**config.mk**
```make
export PLATFORM = asap7
export DESIGN_NAME = servo_slew_ctrl
export DESIGN_NICKNAME = d
export VERILOG_FILES = /design/src/rtl/servo_pkg.sv /design/src/rtl/servo_frame_timer.sv /design/src/rtl/servo_slew_ctrl.sv
export SDC_FILE = /design/constraint.sdc
export NUM_CORES = 1
export LEC_CHECK = 0
export ABC_AREA = 1
export ABC_CLOCK_PERIOD_IN_PS = 1350
export BUFFER_PORTS_ARGS = -buffer_cell BUFx4_ASAP7_75t_R
export CAP_MARGIN = 20
export CORE_MARGIN = 1
export CORE_UTILIZATION = 35
export CORNER = BC
export CTS_CLUSTER_DIAMETER = 20
export DETAILED_ROUTE_END_ITERATION = 7
export SYNTH_ARGS = -nofsm -noshare
export SYNTH_HDL_FRONTEND = slang
export SYNTH_SLANG_ARGS = --single-unit
```
**constraint.sdc**
```tcl
# times in ps, capacitances in fF
create_clock -name clk -period 1350 [get_ports clk]
set_input_delay 202.5 -clock clk [delete_from_list [all_inputs] [get_ports clk]]
set_output_delay 202.5 -clock clk [all_outputs]
set_load 1 [all_outputs]
```
**src/rtl/servo_pkg.sv**
```systemverilog
// servo_pkg: shared FSM state type and duty-range helpers for the servo
// controllers. All duty values are expressed in clocks of one PWM frame.
package servo_pkg;

  typedef enum logic [1:0] {
    ST_IDLE = 2'd0,
    ST_LOAD = 2'd1,
    ST_SLEW = 2'd2
  } servo_state_e;

  // 1 ms pulse in a 20 ms frame.
  function automatic logic [31:0] min_duty(input logic [31:0] period);
    return period / 32'd20;
  endfunction

  // 2 ms pulse in a 20 ms frame.
  function automatic logic [31:0] max_duty(input logic [31:0] period);
    return period / 32'd10;
  endfunction

  // Neutral position, midway between the two extremes.
  function automatic logic [31:0] center_duty(input logic [31:0] period);
    return (min_duty(period) + max_duty(period)) / 32'd2;
  endfunction

  // Linear map of an 8-bit position onto [min_duty, max_duty], floor division.
  function automatic logic [31:0] pos_to_duty(input logic [7:0]  pos,
                                              input logic [31:0] period);
    logic [31:0] lo;
    logic [31:0] span;
    lo   = min_duty(period);
    span = max_duty(period) - lo;
    return lo + (32'(pos) * span) / 32'd255;
  endfunction

endpackage

```
**src/rtl/servo_frame_timer.sv**
```systemverilog
// servo_frame_timer: free-running 0..PERIOD-1 counter, kept in step with the
// PWM counter; frame_tick marks the last clock of every frame.
module servo_frame_timer #(
  parameter int unsigned PERIOD = 500_000
) (
  input  logic clk,
  input  logic rst_n,
  output logic frame_tick
);

  localparam logic [31:0] LAST = 32'(PERIOD - 1);

  logic [31:0] cnt_q;
  logic [31:0] cnt_d;

  // Next count: wrap after the last clock of the frame.
  always_comb begin
    cnt_d = (cnt_q == LAST) ? '0 : cnt_q + 32'd1;
  end

  // Frame counter register.
  // NOTE: state uses non-blocking assignment so every flop samples pre-edge values whatever the block order.
  always_ff @(posedge clk or negedge rst_n) begin
    if (!rst_n) begin
      cnt_q <= '0;
    end else begin
      cnt_q <= cnt_d;
    end
  end

  assign frame_tick = (cnt_q == LAST);

endmodule

```
**src/rtl/servo_slew_ctrl.sv**
```systemverilog
// servo_slew_ctrl: accepts 8-bit position commands, maps them to a 1..2 ms
// duty and slews duty_cycle toward that target by at most STEP per frame,
// updating only on frame boundaries.
// Optional feature macro: SERVO_WATCHDOG_EN (returns to centre when no
// command arrives for WDT_FRAMES frames).
module servo_slew_ctrl
  import servo_pkg::*;
#(
  parameter int unsigned CLK_FREQ   = 25_000_000,
  parameter int unsigned PERIOD     = 500_000,
  parameter int unsigned STEP       = 250,
  parameter int unsigned WDT_FRAMES = (5 * CLK_FREQ) / PERIOD
) (
  input  logic        clk,
  input  logic        rst_n,
  input  logic        cmd_valid,
  input  logic [7:0]  cmd_pos,
  output logic        cmd_ready,
  output logic [31:0] duty_cycle,
  output logic [31:0] pwm_period,
  output logic        busy,
  output logic        done,
  output logic        wdt_fired
);

  localparam logic [31:0] PERIOD_W = 32'(PERIOD);
  localparam logic [31:0] STEP_W   = 32'(STEP);
  localparam logic [31:0] CENTER   = center_duty(PERIOD_W);

  servo_state_e state_q, state_d;
  logic [7:0]   pos_q, pos_d;
  logic [31:0]  target_q, target_d;
  logic [31:0]  duty_q, duty_d;
  logic         done_q, done_d;
  logic         cmd_ready_q, busy_q;
  logic [31:0]  stepped;
  logic [31:0]  load_duty;
  logic         handshake;
  logic         frame_tick;

  servo_frame_timer #(.PERIOD(PERIOD)) u_frame_timer (
    .clk        (clk),
    .rst_n      (rst_n),
    .frame_tick (frame_tick)
  );

  assign handshake = cmd_valid && cmd_ready_q;
  assign load_duty = pos_to_duty(pos_q, PERIOD_W);

  // One bounded step toward the target; lands exactly on it when close enough.
  always_comb begin
    if (target_q >= duty_q) begin
      stepped = (target_q - duty_q <= STEP_W) ? target_q : duty_q + STEP_W;
    end else begin
      stepped = (duty_q - target_q <= STEP_W) ? target_q : duty_q - STEP_W;
    end
  end

`ifdef SERVO_WATCHDOG_EN
  localparam logic [31:0] WDT_LAST = 32'(WDT_FRAMES - 1);
  logic [31:0] wdt_cnt_q, wdt_cnt_d;
  logic        wdt_fired_q, wdt_fired_d;
`endif

  // FSM next state: IDLE waits, LOAD maps the command, SLEW steps per frame.
  always_comb begin
    // NOTE: every variable gets a default first so no path leaves it unassigned and no latch is inferred.
    state_d  = state_q;
    pos_d    = pos_q;
    target_d = target_q;
    duty_d   = duty_q;
    done_d   = 1'b0;
    unique case (state_q)
      ST_IDLE: begin
        if (handshake) begin
          pos_d   = cmd_pos;
          state_d = ST_LOAD;
        end
      end
      ST_LOAD: begin
        target_d = load_duty;
        if (load_duty == duty_q) begin
          done_d  = 1'b1;
          state_d = ST_IDLE;
        end else begin
          state_d = ST_SLEW;
        end
      end
      ST_SLEW: begin
        // The frame step uses the old target even if a command lands now.
        if (frame_tick) begin
          duty_d = stepped;
          if (stepped == target_q) begin
            done_d  = 1'b1;
            state_d = ST_IDLE;
          end
        end
        if (handshake) begin
          pos_d   = cmd_pos;
          state_d = ST_LOAD;
        end
      end
      default: state_d = ST_IDLE;
    endcase
`ifdef SERVO_WATCHDOG_EN
    // A command in the expiry cycle clears the count, so the command wins.
    wdt_cnt_d   = wdt_cnt_q;
    wdt_fired_d = 1'b0;
    if (handshake) begin
      wdt_cnt_d = '0;
    end else if (frame_tick) begin
      if (wdt_cnt_q == WDT_LAST) begin
        wdt_cnt_d   = '0;
        wdt_fired_d = 1'b1;
        target_d    = CENTER;
        state_d     = ST_SLEW;
      end else begin
        wdt_cnt_d = wdt_cnt_q + 32'd1;
      end
    end
`endif
  end

  // Control and datapath registers; reset snaps duty back to centre.
  always_ff @(posedge clk or negedge rst_n) begin
    if (!rst_n) begin
      state_q     <= ST_IDLE;
      pos_q       <= '0;
      target_q    <= CENTER;
      duty_q      <= CENTER;
      done_q      <= 1'b0;
      cmd_ready_q <= 1'b1;
      busy_q      <= 1'b0;
    end else begin
      state_q     <= state_d;
      pos_q       <= pos_d;
      target_q    <= target_d;
      duty_q      <= duty_d;
      done_q      <= done_d;
      cmd_ready_q <= (state_d != ST_LOAD);
      busy_q      <= (state_d != ST_IDLE);
    end
  end

`ifdef SERVO_WATCHDOG_EN
  // Watchdog frame counter and its one-cycle expiry pulse.
  always_ff @(posedge clk or negedge rst_n) begin
    if (!rst_n) begin
      wdt_cnt_q   <= '0;
      wdt_fired_q <= 1'b0;
    end else begin
      wdt_cnt_q   <= wdt_cnt_d;
      wdt_fired_q <= wdt_fired_d;
    end
  end

  assign wdt_fired = wdt_fired_q;
`else
  assign wdt_fired = 1'b0;
`endif

  assign cmd_ready  = cmd_ready_q;
  assign busy       = busy_q;
  assign done       = done_q;
  assign duty_cycle = duty_q;
  assign pwm_period = PERIOD_W;

endmodule

```
==> flow_metrics.tcl, run 1 <==
set metrics [dict create \
    gp_congestion 0.6008 \
    worst-path-max-fanout 10 \
    fin_crit_sh 0.7715 \
    initial_utilization 0.3556 \
    m3_length_um 2266 \
    critPathLaunchType "flip-flop" \
    drive_gt1_frac 0.2315 \
    cpPeakStageDelay_ps 103 \
    synthArstFlopShare 1.000 \
    ys_ff_latch 93 \
    clock_latency_ps 47 \
    via_per_inst 7.002 \
    critPathSlowestCell "FAx1" \
    ys_warn_count 1 \
    netlist_instances 1791 \
    fin_crit_ps 1041 \
    final_common_cell "INVx1" \
    postCtsSetupBuffers 0 \
    ctsResizeCount 0 \
    clkTransAtPathRegs_ps 18 \
    cap_violations 0 \
    cts_hold_buf 0 \
    netlist_area_um2 203.1 \
    cts_max_level 3 \
    grt_max_degree 58 \
    cts_tree "built" \
    tightest_slew_ps 161.8 \
    core_um2 571.0 \
    synth.largest_area_cell "DFFASRHQNx1" \
    synthFlopType "DFFASRHQNx1" \
    fp.dieH_um 26.09 \
    grt_pass1_wl_um 6755 \
    cts_root_buffer "BUFx8" \
    yosys-top-cells-area "DFFASRHQNx1, XOR2x2, NOR2x1, OAI21x1, AOI21x1" \
    drtAntennaViolNets 0 \
    vias 14540 \
    cts_buffers 9 \
    wl_m2_um 1636 \
    num_io_pins 79 \
    synth-seq-area-share 0.1736 \
    rsz0062_at_grt "no" \
    tns_ps 0 \
    grt-ovfl-total 0 \
    skew_ps 4.570 \
    status "finished, final reports clean" \
    grt_pass1_vias 13550 \
    rows 88 \
    antenna_cells 0 \
    drt_pass1_iterations 4 \
    cp-end-kind "flip-flop" \
    clock_path_buffers 2 \
    crit_arrival_ps 1074 \
    detailed_place_hpwl_um 3590 \
    slew_violations 0 \
    ys_types 42 \
    grt.total_usage 0.07661 \
    cts_sinks 93 \
    dr_wl_m4_um 246 \
    finalHoldViolCount 0 \
    port_buffers 45 \
    die_w_um 26.09 \
    drtIter0Drc 240 \
    drc 0 \
    timing.critical_path.mode_cell "NOR2x1" \
    wire_per_inst_um 2.042 \
    fmax_mhz 960.2 \
    setup_viol 0 \
    nets 1918 \
    slew_headroom 0.4943 \
    synth_area_per_cell_um2 0.1134 \
    drt-total-wl_um 4242 \
    die_area_um2 680.5 \
    criticalPathCategory "reg -> reg" \
    synth_top_area_share 0.1736 \
    layout_common_cells "INVx1, NOR2x1, XOR2x2, NAND2x1, AO21x1" \
    areaGrowthSynthToFinish_pct 6.046 \
    critPathRequiredTime_ps 1383 \
    min_path_type "reg -> reg" \
]
[final cells by class]
class	count	area [um2]
timing repair buffer	47	4.768
fill	2875	355.6
clock buffer	9	1.575
clock inverter	7	1.371
inverter	272	12.07
tap	176	5.132
tie	126	5.511
multi-input combinational	1347	149.6
sequential	93	35.25
[flip-flops by register name (all words and copies together) (netlist names)]
name                 cells
u_frame_timer.cnt_q     32
cmd_ready                1
target_q                16
state_q                  2
duty_cycle              32
done                     1
busy                     1
pos_q                    8
[cells in the mapped netlist, types with 3 or more instances]
library cell  count
MAJx2             3
NAND3x1          36
AOI21x1         115
NAND3x2           3
OAI21x1         122
AND4x1           17
DFFASRHQNx1      93
OR4x1            13
AND5x1           12
AO21x1          140
FAx1             11
AO32x1            5
NOR2x2            7
BUFx2            71
AOI221x1          8
XNOR2x2          25
NAND2x2          14
OA21x2           52
NOR3x1           20
AND3x1           53
XOR2x2          161
NAND2x1         149
AO221x1           4
BUFx6f            5
NOR2x1          246
OA211x2           5
OR5x1            14
INVx1           261
INVx2            10
OR3x1             9
AND2x2           93
[per-layer routing]
metal | vias up | global-route usage | share of wire
M6 | 0 | 0 | 0.00047
M1 | 5840 | - | -
M3 | 538 | 0.1703 | 0.53
M4 | 96 | 0.01517 | 0.058
M7 | - | 0 | 0
M2 | 8068 | 0.1688 | 0.39
M5 | 2 | 0.01407 | 0.021
[per-stage QoR]
stage	utilization	std cells	setup slack [ps]	cell area [um2]	hold slack, ps
global route	0.3771	2077	257.4	215.3	37.67
CTS	0.3771	2077	307.2	215.3	36.59
floorplan	-	1915	411.6	208.5	35.08
finish	0.3771	2077	308.5	215.3	36.93
detailed placement	0.3720	2061	311.7	212.4	37.58
global placement	0.3720	2061	327.3	212.4	36.84
[path summary, 6_finish.rpt]
path	start	endpoint	slack [ps]	cells past startpoint
min reg2reg	u_frame_timer.cnt_q[0]	u_frame_timer.cnt_q[0]	37	0
max in group asynchronous	rst_n	duty_cycle[2]	1052	2
max reg2reg	pos_q[3]	busy	309	40
min in group asynchronous	rst_n	duty_cycle[19]	175	1
min	u_frame_timer.cnt_q[0]	u_frame_timer.cnt_q[0]	37	0
max	pos_q[3]	busy	309	40
[cells by family after synthesis]
family | Yosys count | share of synthesized area
AOI/OAI and AO/OA | 456 | 0.2428
xor gates and xnor gates | 189 | 0.1495
adders and majority gates | 14 | 0.01300
buffers and inverters | 349 | 0.08896
DFF | 93 | 0.1736
other | 2 | 0.0004308
and+or+nand+nor | 688 | 0.3317
[critical path: cells and delay by family (launching register included)]
| family | cells | cell delay (ps) |
|---|---|---|
| adders and majority gates | 1 | 103 |
| AOI/OAI and AO/OA | 11 | 229 |
| DFF | 1 | 73 |
| buffers and inverters | 3 | 77 |
| xor gates and xnor gates | 6 | 182 |
| and+or+nand+nor | 19 | 345 |
Power of run 1 is left out: the tool's default activity adds up to more than one toggle a clock period on the data nets, which glitch-free logic cannot reach.
==> run 2: changes to the inputs <==
--- a/config.mk
+++ b/config.mk
@@ -6,7 +6,7 @@
 export NUM_CORES = 1
 export LEC_CHECK = 0
 export ABC_AREA = 1
-export ABC_CLOCK_PERIOD_IN_PS = 1350
+export ABC_CLOCK_PERIOD_IN_PS = 958
 export BUFFER_PORTS_ARGS = -buffer_cell BUFx4_ASAP7_75t_R
 export CAP_MARGIN = 20
 export CORE_MARGIN = 1
==> constraint.sdc (replaced) <==
# times in ps, capacitances in fF
create_clock -name clk -period 958 [get_ports clk]
set_input_delay 143.7 -clock clk [delete_from_list [all_inputs] [get_ports clk]]
set_output_delay 143.7 -clock clk [all_outputs]
set_load 1 [all_outputs]
==> flow_metrics.tcl, run 2 (synthesized netlist as in run 1, its figures left out) <==
set metrics [dict create \
    areaGrowthSynthToFinish_pct 8.379 \
    cpPeakStageDelay_ps 49 \
    via_per_inst 7.031 \
    r2r_slack_ps 35 \
    drt_pass1_iterations 4 \
    tns_ps 0 \
    core_um2 571.0 \
    cts_hold_buf 0 \
    critPathRequiredTime_ps 989 \
    setup_viol 0 \
    placedCellCount 2077 \
    drtIter0Drc 189 \
    fin_cells 2128 \
    port_buffers 45 \
    cp-end-kind "flip-flop" \
    timing.critical_path.mode_cell "NOR2x1" \
    slew_violations 0 \
    startpoint "pos_q[6]" \
    cts_max_level 3 \
    hold_ws_ps 36.17 \
    grt_max_degree 57 \
    ff2ff_path_depth 48 \
    cap_violations 0 \
    criticalPathCategory "reg -> reg" \
    min_path_type "reg -> reg" \
    finalHoldViolCount 0 \
    wire_per_inst_um 2.032 \
    fin_crit_ps 922.6 \
    cp-endpoint "busy" \
    grt_pass1_wl_um 6832 \
    n_fill_cell 2867 \
    cts_sinks 93 \
    multiInputGateArea_um2 149.8 \
    detailed_place_hpwl_um 3655 \
    cts_buffers 9 \
    drc 0 \
    layout_common_cells "INVx1, NOR2x1, XOR2x2, NAND2x1, AO21x1" \
    use_m3 0.1717 \
    clock_latency_ps 47 \
    final_common_cell "INVx1" \
    crit_arrival_ps 954 \
    nets 1969 \
    grt-ovfl-total 0 \
    fmax_mhz 1084 \
    critPathSlowestCell "DFFASRHQNx1" \
    critPathLaunchType "flip-flop" \
    cts_tree "built" \
    drtAntennaViolNets 0 \
    drive_gt1_frac 0.2526 \
    die_w_um 26.09 \
    clock_path_buffers 2 \
    slew_headroom 0.5089 \
    initial_utilization 0.3556 \
    grt.total_usage 0.07714 \
    worst-path-max-fanout 10 \
    grtUsagem2 0.1695 \
    antenna_cells 0 \
    grt_pass1_vias 13750 \
    m4_usage 0.01477 \
    cts_root_buffer "BUFx8" \
    tightest_slew_ps 157.2 \
    die_area_um2 680.5 \
    clkTransAtPathRegs_ps 17 \
    fin_crit_sh 0.9631 \
    top_usage_layer "M3" \
    num_io_pins 79 \
    status "finished, final reports clean" \
    gp_congestion 0.5915 \
    vias 14960 \
    skew_ps 4.653 \
    drt-total-wl_um 4325 \
    regArea_um2 35.25 \
    r2r_end "busy" \
    rows 88 \
    fp.dieH_um 26.09 \
    r2r-start "pos_q[6]" \
]
[run 2: metal layers]
layer | wire length [um] | up-vias
M5 | 89 | 2
M3 | 2325 | 574
M7 | 1 | -
M2 | 1652 | 8360
M6 | 0 | 2
M4 | 254 | 77
M1 | - | 5947
[run 2: worst max-delay path: cells and delay by family, from the launching register on]
family	cells	cell delay, ps
and+or+nand+nor	20	318
xor gates and xnor gates	6	175
buffers and inverters	11	159
AOI/OAI and AO/OA	10	158
DFF	1	49
adders and majority gates	1	32
[run 2: cell type report]
| type | count | area share |
|---|---|---|
| Multi-Input combinational cell | 1347 | 0.6805 |
| Sequential cell | 93 | 0.1602 |
| Inverter | 272 | 0.05486 |
| Timing Repair Buffer | 98 | 0.04366 |
| Tie cell | 126 | 0.02504 |
| Tap cell | 176 | 0.02332 |
| Clock buffer | 11 | 0.008281 |
| Clock inverter | 5 | 0.004108 |
[run 2: per-stage QoR]
step                      cell area (um2)  utilization  setup WS (ps)
final                               220.1       0.3854          35.39
after global routing                220.1       0.3854         -1.769
after CTS                           216.6       0.3794          2.776
after detailed placement            213.8       0.3744          1.618
after global placement              213.8       0.3744          15.73
after floorplan                     208.5            -          19.57
[run 2: repair_timing]
action                                  4_1_cts  5_1_grt
pin swaps                                     1       20
gates cloned                                  0        0
endpoints found under the setup margin        1        3
resized for setup                             0        3
setup buffers                                 1       34
[run 2: worst min-delay path by stage]
stage                                start                endpoint  slack (ps)  cells after the start
finish              u_frame_timer.cnt_q[0]  u_frame_timer.cnt_q[0]          36                      0
detailed placement  u_frame_timer.cnt_q[0]  u_frame_timer.cnt_q[0]          37                      0
CTS                 u_frame_timer.cnt_q[0]  u_frame_timer.cnt_q[0]          37                      0
global route        u_frame_timer.cnt_q[0]  u_frame_timer.cnt_q[0]          38                      0
floorplan           u_frame_timer.cnt_q[0]  u_frame_timer.cnt_q[0]          35                      0
global placement    u_frame_timer.cnt_q[0]  u_frame_timer.cnt_q[0]          37                      0
Power of run 2 is left out for the same reason.
==> run 3: changes to the inputs <==
--- a/config.mk
+++ b/config.mk
@@ -6,7 +6,7 @@
 export NUM_CORES = 1
 export LEC_CHECK = 0
 export ABC_AREA = 1
-export ABC_CLOCK_PERIOD_IN_PS = 958
+export ABC_CLOCK_PERIOD_IN_PS = 935
 export BUFFER_PORTS_ARGS = -buffer_cell BUFx4_ASAP7_75t_R
 export CAP_MARGIN = 20
 export CORE_MARGIN = 1
==> constraint.sdc (replaced) <==
# times in ps, capacitances in fF
create_clock -name clk -period 935 [get_ports clk]
set_input_delay 140.25 -clock clk [delete_from_list [all_inputs] [get_ports clk]]
set_output_delay 140.25 -clock clk [all_outputs]
set_load 1 [all_outputs]
==> flow_metrics.tcl, run 3 (synthesized netlist as in run 1, its figures left out) <==
set metrics [dict create \
    cts_root_buffer "BUFx8" \
    cap_violations 0 \
    critPathLaunchType "flip-flop" \
    critPathRequiredTime_ps 968 \
    grtUsagem2 0.1708 \
    slew_headroom 0.4909 \
    crit_family "simple AND/OR/NAND/NOR gates" \
    hold_start "u_frame_timer.cnt_q[0]" \
    drt_pass1_iterations 4 \
    status "finished, final reports clean" \
    worstHoldPathCells 0 \
    cts_tree "built" \
    cts_sinks 93 \
    crit_buf_inv 8 \
    min_path_type "reg -> reg" \
    design_area_um2 219.6 \
    fp.dieH_um 26.09 \
    slew_violations 0 \
    wl_m2_um 1677 \
    tns_ps 0 \
    ff2ff_path_depth 43 \
    grt_pass1_vias 13620 \
    m3_length_um 2363 \
    m4_usage 0.01249 \
    die_w_um 26.09 \
    finalHoldViolCount 0 \
    nets 1968 \
    num_io_pins 79 \
    fin_crit_ps 899.0 \
    drt-total-wl_um 4374 \
    wire_per_inst_um 2.057 \
    dr_wl_m4_um 242 \
    placedInstanceArea_um2 214.2 \
    n_fill_cell 2938 \
    timing.critical_path.mode_cell "XOR2x2" \
    initial_utilization 0.3556 \
    detailed_place_hpwl_um 3687 \
    hold_ws_ps 36.05 \
    grt_pass1_wl_um 6852 \
    use_m3 0.1756 \
    crit_arrival_ps 932 \
    skew_ps 4.056 \
    cts_buffers 9 \
    r2r_slack_ps 36 \
    top_usage_layer "M3" \
    cts_max_level 3 \
    rsz0062_at_grt "no" \
    clock_latency_ps 46 \
    via_per_inst 7.015 \
    antenna_cells 0 \
    vias 14910 \
    setup_viol 0 \
    die_area_um2 680.5 \
    clock_path_buffers 2 \
    areaGrowthSynthToFinish_pct 8.128 \
    criticalPathCategory "reg -> reg" \
    grt-ovfl-total 0 \
    gp_congestion 0.5820 \
    cp-end-kind "flip-flop" \
    cts_hold_buf 0 \
    cpPeakStageDelay_ps 44 \
    fin_crit_sh 0.9615 \
    final_common_cell "INVx1" \
    critPathSlowestCell "FAx1" \
    drtAntennaViolNets 0 \
    drive_gt1_frac 0.2538 \
    r2r_end "busy" \
    worst-path-max-fanout 6 \
    rows 88 \
    r2r-start "pos_q[4]" \
    tightest_slew_ps 162.9 \
    grt_max_degree 59 \
    grt.total_usage 0.07783 \
    drc 0 \
    clkTransAtPathRegs_ps 15 \
    layout_common_cells "INVx1, NOR2x1, XOR2x2, NAND2x1, AO21x1" \
    port_buffers 45 \
    fmax_mhz 1112 \
    min_to "u_frame_timer.cnt_q[0]" \
    core_um2 571.0 \
    drtIter0Drc 165 \
]
## run 3: cell types whose count changed in the layout (fill, tap and decap cells not counted), moves of 2 or more
cell          change
BUFx6f            -5
CKINVDCx5p33      -2
INVx1             -2
BUFx3             +4
INVx2             +2
## run 3: layer usage
metal	vias to the layer above	share of wire
M4	74	0.055
M2	8362	0.38
M6	0	0
M3	539	0.54
M7	-	0
M1	5939	-
M5	0	0.021
## run 3: final cells by class
| cell class | instances | area [um2] | share of cell area |
|---|---|---|---|
| clock buffer | 11 | 1.925 | 0.008766 |
| clock inverter | 4 | 0.3791 | 0.001727 |
| inverter | 272 | 12.10 | 0.05512 |
| multi-input combinational | 1347 | 150.0 | 0.6833 |
| sequential | 93 | 35.25 | 0.1606 |
| tap | 176 | 5.132 | 0.02337 |
| tie | 126 | 5.511 | 0.02510 |
| timing repair buffer | 97 | 9.229 | 0.04203 |
## run 3: how the worst max path moves through the flow
| stage | startpoint | endpoint | slack (ps) | depth (start not counted) |
|---|---|---|---|---|
| global placement | pos_q[4] | busy | 18 | 42 |
| floorplan | pos_q[4] | done | 0.03 | 41 |
| finish | pos_q[4] | busy | 36 | 43 |
| CTS | pos_q[4] | busy | 2 | 42 |
| global route | pos_q[4] | busy | 0.07 | 43 |
| detailed placement | pos_q[4] | busy | 5 | 42 |
## run 3: worst reg2reg max path: cells and delay by family, from the launching register on
kind,cells,stage delay [ps]
AO/OA/AOI/OAI,6,87
adder cells (fa/ha/maj),2,69
flip-flops,1,44
XOR/XNOR,7,220
AND/OR/NAND/NOR,20,347
buffers and inverters,8,121
## run 3: repair_timing
item,CTS,global route
setup buffers,0,29
setup endpoints to repair,0,3
resized for setup,0,7
## run 3: per-stage QoR
| stage | util | cells | setup slack, ps |
|---|---|---|---|
| finish | 0.3846 | 2126 | 35.96 |
| detailed placement | 0.3752 | 2082 | 4.947 |
| CTS | 0.3792 | 2097 | 2.358 |
| global placement | 0.3752 | 2082 | 18.37 |
| global route | 0.3846 | 2126 | 0.06950 |
| floorplan | - | 1915 | 0.03231 |
Power of run 3 is left out for the same reason.
